==> src/rtl/bullet_controller_if.sv <==
// bullet_controller_if: fire/kill requests into the bullet pool and its status back out.
//   fire      shot request (level, auto-repeat while held)
//   ship_x    spawn column, sampled when a shot is accepted
//   hit       per-slot kill request from collision logic
//   active    registered slot-valid vector
//   fire_ack  one-cycle pulse after the edge that accepted a shot
//   cooling   high while the cooldown counter is non-zero
//   shots     count of accepted shots, wraps 255 -> 0
interface bullet_controller_if #(
    parameter int NUM_SLOTS = 4
);
    logic                 fire;
    logic [9:0]           ship_x;
    logic [NUM_SLOTS-1:0] hit;
    logic [NUM_SLOTS-1:0] active;
    logic                 fire_ack;
    logic                 cooling;
    logic [7:0]           shots;

    modport master (
        output fire, ship_x, hit,
        input  active, fire_ack, cooling, shots
    );

    modport slave (
        input  fire, ship_x, hit,
        output active, fire_ack, cooling, shots
    );
endinterface

==> src/rtl/bullet_controller.sv <==
// bullet_controller: pool of player bullets with fire cooldown, upward motion and pixel output.
//   clk_60hz  game tick clock, all state updates on its rising edge
//   resetn    asynchronous active-low reset
//   bus       slave side of bullet_controller_if (fire/ship_x/hit in, status out)
//   px, py    current VGA pixel coordinate
//   pixel     combinational: current pixel lies on a live bullet (2x6 sprite)
module bullet_controller #(
    parameter int NUM_SLOTS = 4,
    parameter int SPEED     = 4,
    parameter int COOLDOWN  = 15,
    parameter int SPAWN_Y   = 232
) (
    input  logic                clk_60hz,
    input  logic                resetn,
    bullet_controller_if.slave  bus,
    input  logic [9:0]          px,
    input  logic [9:0]          py,
    output logic                pixel
);
    localparam int CW = COOLDOWN > 0 ? $clog2(COOLDOWN + 1) : 1;
    localparam int SW = NUM_SLOTS > 1 ? $clog2(NUM_SLOTS) : 1;

    logic [NUM_SLOTS-1:0] valid;
    logic [9:0]           xs [NUM_SLOTS];
    logic [9:0]           ys [NUM_SLOTS];
    logic [CW-1:0]        cd;
    logic                 fire_ack_q;
    logic                 cooling_q;
    logic [7:0]           shots_q;
    logic [SW-1:0]        sel;
    logic                 accept;

    // Lowest-index free slot; scanning downward lets the lowest index win.
    always_comb begin
        sel = '0;
        for (int i = NUM_SLOTS - 1; i >= 0; i--)
            if (!valid[i]) sel = SW'(i);
    end

    assign accept = bus.fire && cd == '0 && !(&valid);

    always_ff @(posedge clk_60hz or negedge resetn) begin
        if (!resetn) begin
            valid      <= '0;
            for (int i = 0; i < NUM_SLOTS; i++) begin
                xs[i] <= '0;
                ys[i] <= '0;
            end
            cd         <= '0;
            fire_ack_q <= 1'b0;
            cooling_q  <= 1'b0;
            shots_q    <= '0;
        end else begin
            for (int i = 0; i < NUM_SLOTS; i++) begin
                // Retire before y would underflow past the top of the screen.
                if (valid[i] && (bus.hit[i] || ys[i] < 10'(SPEED)))
                    valid[i] <= 1'b0;
                else if (valid[i])
                    ys[i] <= ys[i] - 10'(SPEED);
            end
            // The chosen slot was free before the edge, so the motion/kill
            // loop never touched it and a same-edge hit on it is moot.
            if (accept) begin
                valid[sel] <= 1'b1;
                xs[sel]    <= bus.ship_x;
                ys[sel]    <= 10'(SPAWN_Y);
                cd         <= CW'(COOLDOWN);
                cooling_q  <= COOLDOWN != 0;
                shots_q    <= shots_q + 8'd1;
            end else begin
                cd         <= cd - CW'(cd != '0);
                cooling_q  <= cd > CW'(1);
            end
            fire_ack_q <= accept;
        end
    end

    // 11-bit compares keep x+1 and y+5 from wrapping at the screen edge.
    always_comb begin
        pixel = 1'b0;
        for (int i = 0; i < NUM_SLOTS; i++)
            if (valid[i]
                && {1'b0, px} >= {1'b0, xs[i]} && {1'b0, px} <= {1'b0, xs[i]} + 11'd1
                && {1'b0, py} >= {1'b0, ys[i]} && {1'b0, py} <= {1'b0, ys[i]} + 11'd5)
                pixel = 1'b1;
    end

    assign bus.active   = valid;
    assign bus.fire_ack = fire_ack_q;
    assign bus.cooling  = cooling_q;
    assign bus.shots    = shots_q;
endmodule

==> src/flat_wrapper.sv <==
// flat-port wrapper written by rule: the top's interface ports become plain ports
module bullet_controller_flat 
#(
    parameter int NUM_SLOTS = 4,
    parameter int SPEED     = 4,
    parameter int COOLDOWN  = 15,
    parameter int SPAWN_Y   = 232
)
  (clk_60hz, resetn, px, py, pixel, bus_fire, bus_ship_x, bus_hit, bus_active, bus_fire_ack, bus_cooling, bus_shots);
  bullet_controller_if #(.NUM_SLOTS(NUM_SLOTS)) bus_i ();
  input  logic clk_60hz;
  input  logic resetn;
  input  logic [9:0] px;
  input  logic [9:0] py;
  output logic pixel;
  input wire logic [$bits(bus_i.fire)-1:0] bus_fire;
  input wire logic [$bits(bus_i.ship_x)-1:0] bus_ship_x;
  input wire logic [$bits(bus_i.hit)-1:0] bus_hit;
  output wire logic [$bits(bus_i.active)-1:0] bus_active;
  output wire logic [$bits(bus_i.fire_ack)-1:0] bus_fire_ack;
  output wire logic [$bits(bus_i.cooling)-1:0] bus_cooling;
  output wire logic [$bits(bus_i.shots)-1:0] bus_shots;
  assign bus_i.fire = bus_fire;
  assign bus_i.ship_x = bus_ship_x;
  assign bus_i.hit = bus_hit;
  assign bus_active = bus_i.active;
  assign bus_fire_ack = bus_i.fire_ack;
  assign bus_cooling = bus_i.cooling;
  assign bus_shots = bus_i.shots;
  bullet_controller #(.NUM_SLOTS(NUM_SLOTS), .SPEED(SPEED), .COOLDOWN(COOLDOWN), .SPAWN_Y(SPAWN_Y)) u_core (.clk_60hz(clk_60hz), .resetn(resetn), .bus(bus_i), .px(px), .py(py), .pixel(pixel));
endmodule
==> config.mk <==
export PLATFORM = ihp-sg13g2
export DESIGN_NAME = bullet_controller_flat
export DESIGN_NICKNAME = d
export VERILOG_FILES = /design/src/rtl/bullet_controller_if.sv /design/src/rtl/bullet_controller.sv /design/src/flat_wrapper.sv
export SDC_FILE = /design/constraint.sdc
export NUM_CORES = 1
export LEC_CHECK = 0
export ABC_AREA = 1
export BUFFER_PORTS_ARGS = -buffer_cell sg13g2_buf_1
export CAP_MARGIN = 10
export CORE_ASPECT_RATIO = 0.75
export CORE_UTILIZATION = 60
export CTS_BUF_LIST = sg13g2_buf_16
export CTS_CLUSTER_DIAMETER = 100
export DETAILED_ROUTE_END_ITERATION = 8
export GPL_TIMING_DRIVEN = 0
export PLACE_DENSITY = 0.78
export RECOVER_POWER = 100
export SYNTH_ARGS = -nofsm -noshare
export SYNTH_HDL_FRONTEND = slang
export SYNTH_SLANG_ARGS = --single-unit
==> constraint.sdc <==
create_clock -name clk_60hz -period 2.8 [get_ports clk_60hz]
set_input_delay 0.56 -clock clk_60hz [delete_from_list [all_inputs] [get_ports clk_60hz]]
set_output_delay 0.56 -clock clk_60hz [all_outputs]
set_load 0.03 [all_outputs]
# Word level (Yosys, flattened, before mapping)
# Cells that the tools add are included.
[op_classes] n_addsub=14 n_mul=0 div_mod_pow=0 n_lt_le_gt_ge=25 eq_ne=0 shifts=0 n_mux=29 n_bitwise=5 n_reduce_logical=32
[op_table] operator="$mux W10" count=9
[op_table] operator="$le A10 B11 Y1" count=8
[op_table] operator="$ge A10 B10 Y1" count=8
[op_table] operator="$add A10 B1 Y11 const B" count=4
[op_table] operator="$add A10 B3 Y11 const B" count=4
[op_table] operator="$bwmux W40" count=1
[op_table] operator="$lt A10 B3 Y1 const B" count=4
[op_table] operator="$mux W40" count=1
[op_table] operator="$sub A10 B3 Y10 const B" count=4
[op_table] operator="$and A24 B24 Y24" count=1
[op_table] operator="$logic_and A1 B1 Y1" count=24
[op_table] operator="$not A24 Y24" count=1
[op_table] operator="$demux W10 S2" count=1
[op_table] operator="$or A16 B16 Y16" count=1
[op_table] operator="$mux W1" count=10
[op_table] operator="$add A8 B1 Y8 const B" count=1
[op_table] operator="$mux W2" count=4
[op_table] operator="$mux W4" count=2
[op_table] operator="$gt A4 B1 Y1 const B" count=1
[op_table] operator="$logic_not A4 Y1" count=1
[op_table] operator="$logic_or A1 B1 Y1" count=4
[op_table] operator="$or A4 B4 Y4" count=1
[op_table] operator="$reduce_and A4 Y1" count=1
[op_table] operator="$reduce_bool A4 Y1" count=1
[op_table] operator="8 further kinds" count=8
[word_totals] reg_bits=98 latchBits=0 ramBits=0 rom_bits=0 in_bits=37 mem_count=0

# Depth between registers and ports, before layout
[depth] ltp_word=12 depth_mapped=22 depth_no_buf=21

# Worst setup path before layout
# No wires, ideal clock.
[synth_path] kind="input port to output port" start="in px[7]" end="out pixel" t_arrival_ns=1.640 required_ns=2.240 setup_slack_ns=0.600 cell_stages=12 path_buffers=1 path_cell_list="buf_1 > xnor2_1 > inv_1 > nor3_1 > nand2_1 > a21oi_1 > nand3b_1 > and3_1 > nand3b_1 > a21oi_2 > nor2_2 > nand2_2"
[synth_between] elab_chain_cells=9 word_cells_on_any_way=28 cone_classes="order compare (8); mux (4); reduce/logical (16)"
[synth_lines] element="from (decl)" line_no="flat_wrapper.sv:13" source="input logic [9:0] px;"
[synth_lines] element="$ge A10 B10 Y1" line_no="bullet_controller.sv:83" source="&& {1'b0, px} >= {1'b0, xs[i]} && {1'b0, px} <= {1'b0, xs[i]} + 11'd1"
[synth_lines] element="$logic_and A1 B1 Y1 (2 in a row)" line_no="bullet_controller.sv:83"
[synth_lines] element="$logic_and A1 B1 Y1 (2 in a row)" line_no="bullet_controller.sv:84" source="&& {1'b0, py} >= {1'b0, ys[i]} && {1'b0, py} <= {1'b0, ys[i]} + 11'd5)"
[synth_lines] element="$mux W1 (3 in a row)" line_no="bullet_controller.sv:82" source="if (valid[i]"
[synth_lines] element="$mux W1 (*)" line_no="bullet_controller.sv:82"
[synth_lines] element="to (decl)" line_no="flat_wrapper.sv:15" source="output logic pixel;"
# Every way passes the cells marked *; elsewhere a longest branch is shown, timed or not.

# Final worst setup path
[layout_path] start="in px[8]" end="out pixel"
# Same word-level chain as after synthesis.

==> flow_metrics.env <==
export IMPL_status="complete, but fails checks"
export IMPL_failing_checks="fanout limit"
export IMPL_crit_arrival_ns=2.06
export IMPL_std_cell_rows=33
export IMPL_vias_in_the_first_global_route=6953
export IMPL_critical_path_slowest_cell="inv_1"
export IMPL_netlist_top_cell_by_area="dfrbpq_1"
export IMPL_finalNetCount=1192
export IMPL_ant_nets=0
export IMPL_net_count_of_the_mapped_netlist=1098
export IMPL_gp_congestion=0.4605
export IMPL_grt_antenna_before_repair=0
export IMPL_clock_skew_ns=0.006012
export IMPL_hold_end="u_core.bus.shots[7]$_DFFE_PN0P_"
export IMPL_hold_buffers=0
export IMPL_first_pass_grt_wire_length_um=42910
export IMPL_top_cells_by_instance_count_after_synthesis="240 x nand2_1, 138 x inv_1, 118 x nor2_1"
export IMPL_drt_first_iter_violations=347
export IMPL_net_switching_power_w=0.001194
export IMPL_period_minus_slack_ns=2.622
export IMPL_detail_route_wirelength_um=27030
export IMPL_reg2reg_slack_ns=0.87
export IMPL_clock_tree_root_cell="buf_16"
export IMPL_final_max_slew_violation_count=0
export IMPL_metal3_length_um=13680
export IMPL_post_synth_inst_count=1061
export IMPL_post_drt_wl_per_cell_um=23.16
export IMPL_clkTransAtPathRegs_ns=0.03
export IMPL_tritoncts_num_sinks=98
export IMPL_hold_path_startpoint="u_core.bus.shots[7]$_DFFE_PN0P_"
export IMPL_fmax_mhz=381.4
export IMPL_diodes=0
export IMPL_layout_setup_ws_ns=0.1780
export IMPL_vias_per_cell=5.901
export IMPL_rsz0062_at_grt="false"
export IMPL_clk_insertion_delay_late_ns=0.22
export IMPL_max_cap_violations=0
export IMPL_p_leak_nw=487.8
export IMPL_finalHoldViolations=0
export IMPL_dr_wl_metal4_um=979
export IMPL_nWellTaps=0
export IMPL_io_buffers=38
export IMPL_final_min_period_over_clock_period_pct=93.64
export IMPL_overflow=0
export IMPL_worstPathRequired_ns=2.24
export IMPL_clk_path_buf_depth=2
export IMPL_design_portCount=52
export IMPL_drive_gt1_share_pct=4.027
export IMPL_dp_slack_ns=0.1130
export IMPL_die_w_um=204.8
export IMPL_crit_startpoint="px[8]"
export IMPL_slew_headroom_pct=88.84
export IMPL_worst_r2r_endpoint="u_core.xs[18]$_DFFE_PN0P_"
export IMPL_detailedRoute_firstPassIterationCount=5
export IMPL_core_area_mm2=0.02114
export IMPL_power_combinational_fraction_pct=21.2
export IMPL_power_per_cell_area_mw_per_mm2=327.4
export IMPL_syn_avg_cell_area_um2=12.23
export IMPL_die_h_um=162.4
export IMPL_post_dp_hpwl_um=21780
export IMPL_design_die_area_mm2=0.03326
export IMPL_finalCoreUtilization_pct=67.93
export IMPL_max_incr_delay_on_cp_ns=0.17
export IMPL_synth_cell_area_mm2=0.01298
export IMPL_report_final_setup_viol=0
export IMPL_ys_seq_area_share_pct=36.99
export IMPL_timing_worst_setup_path_type="in -> out"
export IMPL_grtUsageTotal_pct=11.21
export IMPL_cts_tree="done"
export IMPL_ys_types=34
export IMPL_synth_area_top_cells="dfrbpq_1 37%, nand2_1 13%, nor2_1 6.6%"
export IMPL_synthToLayoutAreaGrowth_pct=10.61
export IMPL_drc=0
export IMPL_p_int_w=0.003506
export IMPL_h_tree_depth=4
export IMPL_max_fanout_violation_count=1
export IMPL_commonest_register_cell_after_synthesis="dfrbpq_1"
export IMPL_r2r_start="u_core.cd[2]$_DFF_PN0_"
export IMPL_route_layer_metal2_wl_um=12370
export IMPL_worst_slew_pin_slew_ns=0.2798
export IMPL_worstSetupEndpointType="output pin"
export IMPL_synth_top_cell_area_share_pct=36.99
export IMPL_initial_cell_density_of_the_core_pct=61.41
export IMPL_filler_cell_count=1145
export IMPL_maximum_number_of_pins_on_one_net_before_global_route_repair=17
export IMPL_worst_ir_drop_vdd_v=0.007313
export IMPL_worst_reg_to_reg_cells=10
export IMPL_synth_warning_count=1
export IMPL_power_w=0.004701
export IMPL_synth_most_common_cell="nand2_1"
export IMPL_critical_path_max_fanout=7
export IMPL_hold_path_class="reg -> reg"
export IMPL_path_cells="buf_1, inv_1, nor2_1, nor3_1, nand3_1, or3_1, a221oi_1, nand2_1, nor2_1, nand2_1, nand2_1, nor2_1, nand2_2, buf_2"
export IMPL_cts_inserted_buffers=17
export IMPL_worstSetupStartpointType="primary input"
export IMPL_power_frac_clock_pct=28.5
export IMPL_synth_seq_cells=98
export IMPL_switching_share_of_power_pct=25.40
export IMPL_vias_after_detailed_routing=6886
export IMPL_seq_power_share_pct=50.3
export IMPL_worst_hold_path_num_cells=1
through the flow:
step	hold WS, ns	TNS [ns]	std cells	area [µm²]
final	0.2745	0	1167	14360
after global routing	0.2933	0	1167	14360
after CTS	0.2790	0	1167	14370
after detailed placement	0.2674	0	1136	13520
after global placement	0.2656	-35.72	1099	13260
after floorplan	0.2640	0	1061	12980
routing by layer:
layer | global-route usage [%] | vias up | part of all wire, %
Metal5 | 0 | - | 0
Metal4 | 0.3257 | 0 | 3.6
Metal3 | 20.59 | 187 | 51
Metal2 | 24.25 | 3013 | 46
Metal1 | - | 3686 | -
registers in the layout (all words and copies together) (netlist names):
signal               count
u_core.cd                4
u_core.bus.active        4
u_core.xs               40
u_core.ys               40
u_core.bus.fire_ack      1
u_core.bus.cooling       1
u_core.bus.shots         8
area by class of cell:
| type | instances | area (µm²) | share of cell area [%] |
|---|---|---|---|
| inverter | 140 | 772.9 | 5.384 |
| multi-input combinational | 784 | 7038 | 49.02 |
| clock inverter | 14 | 76.20 | 0.5308 |
| sequential | 98 | 4801 | 33.44 |
| clock buffer | 17 | 771.1 | 5.371 |
| timing repair buffer | 75 | 555.2 | 3.867 |
| buffer | 39 | 342.9 | 2.388 |
critical path, delay by kind of cell:
family | cells | cell delay (ns)
AOI/OAI and AO/OA | 1 | 0.13
buffers and inverters | 3 | 0.45
and+or+nand+nor | 10 | 0.92
logic make-up (layout without fill, tap and decap cells):
group | after synthesis | in the layout | share of synthesized area, %
mux | 3 | 3 | 0.4194
buf+inv | 179 | 285 | 8.681
xor+xnor | 63 | 63 | 7.046
flops | 98 | 98 | 36.99
simple gates | 522 | 522 | 32.41
compound gates | 196 | 196 | 14.46
worst max path at each step:
stage                          endpoint  cells after the start
2_1_floorplan                     pixel                     12
3_3_place_gp   u_core.xs[3]$_DFFE_PN0P_                      1
3_5_place_dp                      pixel                     20
4_1_cts                           pixel                     15
6_report                          pixel                     14
5_1_grt                           pixel                     15
cell usage in the layout (no fill, tap or decap), drive strengths merged, types with 2 or more instances in the layout:
cell type and n:
nand2 251, inv 154, buf 131, nor2 121
dfrbpq 98, o21ai 83, a21oi 67, xnor2 48
nand3 44, a22oi 41, nor2b 28, nor3 27
nand2b 21, xor2 15, nand4 13, nand3b 8
a21o 4, and2 4, mux2 3, or3 2
power groups by stage:
stage                     clock network [W]  logic, W  registers, W
final                               0.00134  0.000996       0.00236
after global routing                0.00141   0.00112       0.00239
after CTS                           0.00135  0.000994       0.00236
after detailed placement                  0  0.000987       0.00238
after global placement                    0  0.000951       0.00238
after floorplan                           0  0.000728       0.00238
timing repair:
action	in CTS	in global routing
endpoints found under the setup margin	0	1
gates resized for setup	0	7
setup buffers	0	0
No activity file was read; power rests on OpenSTA's default activity.
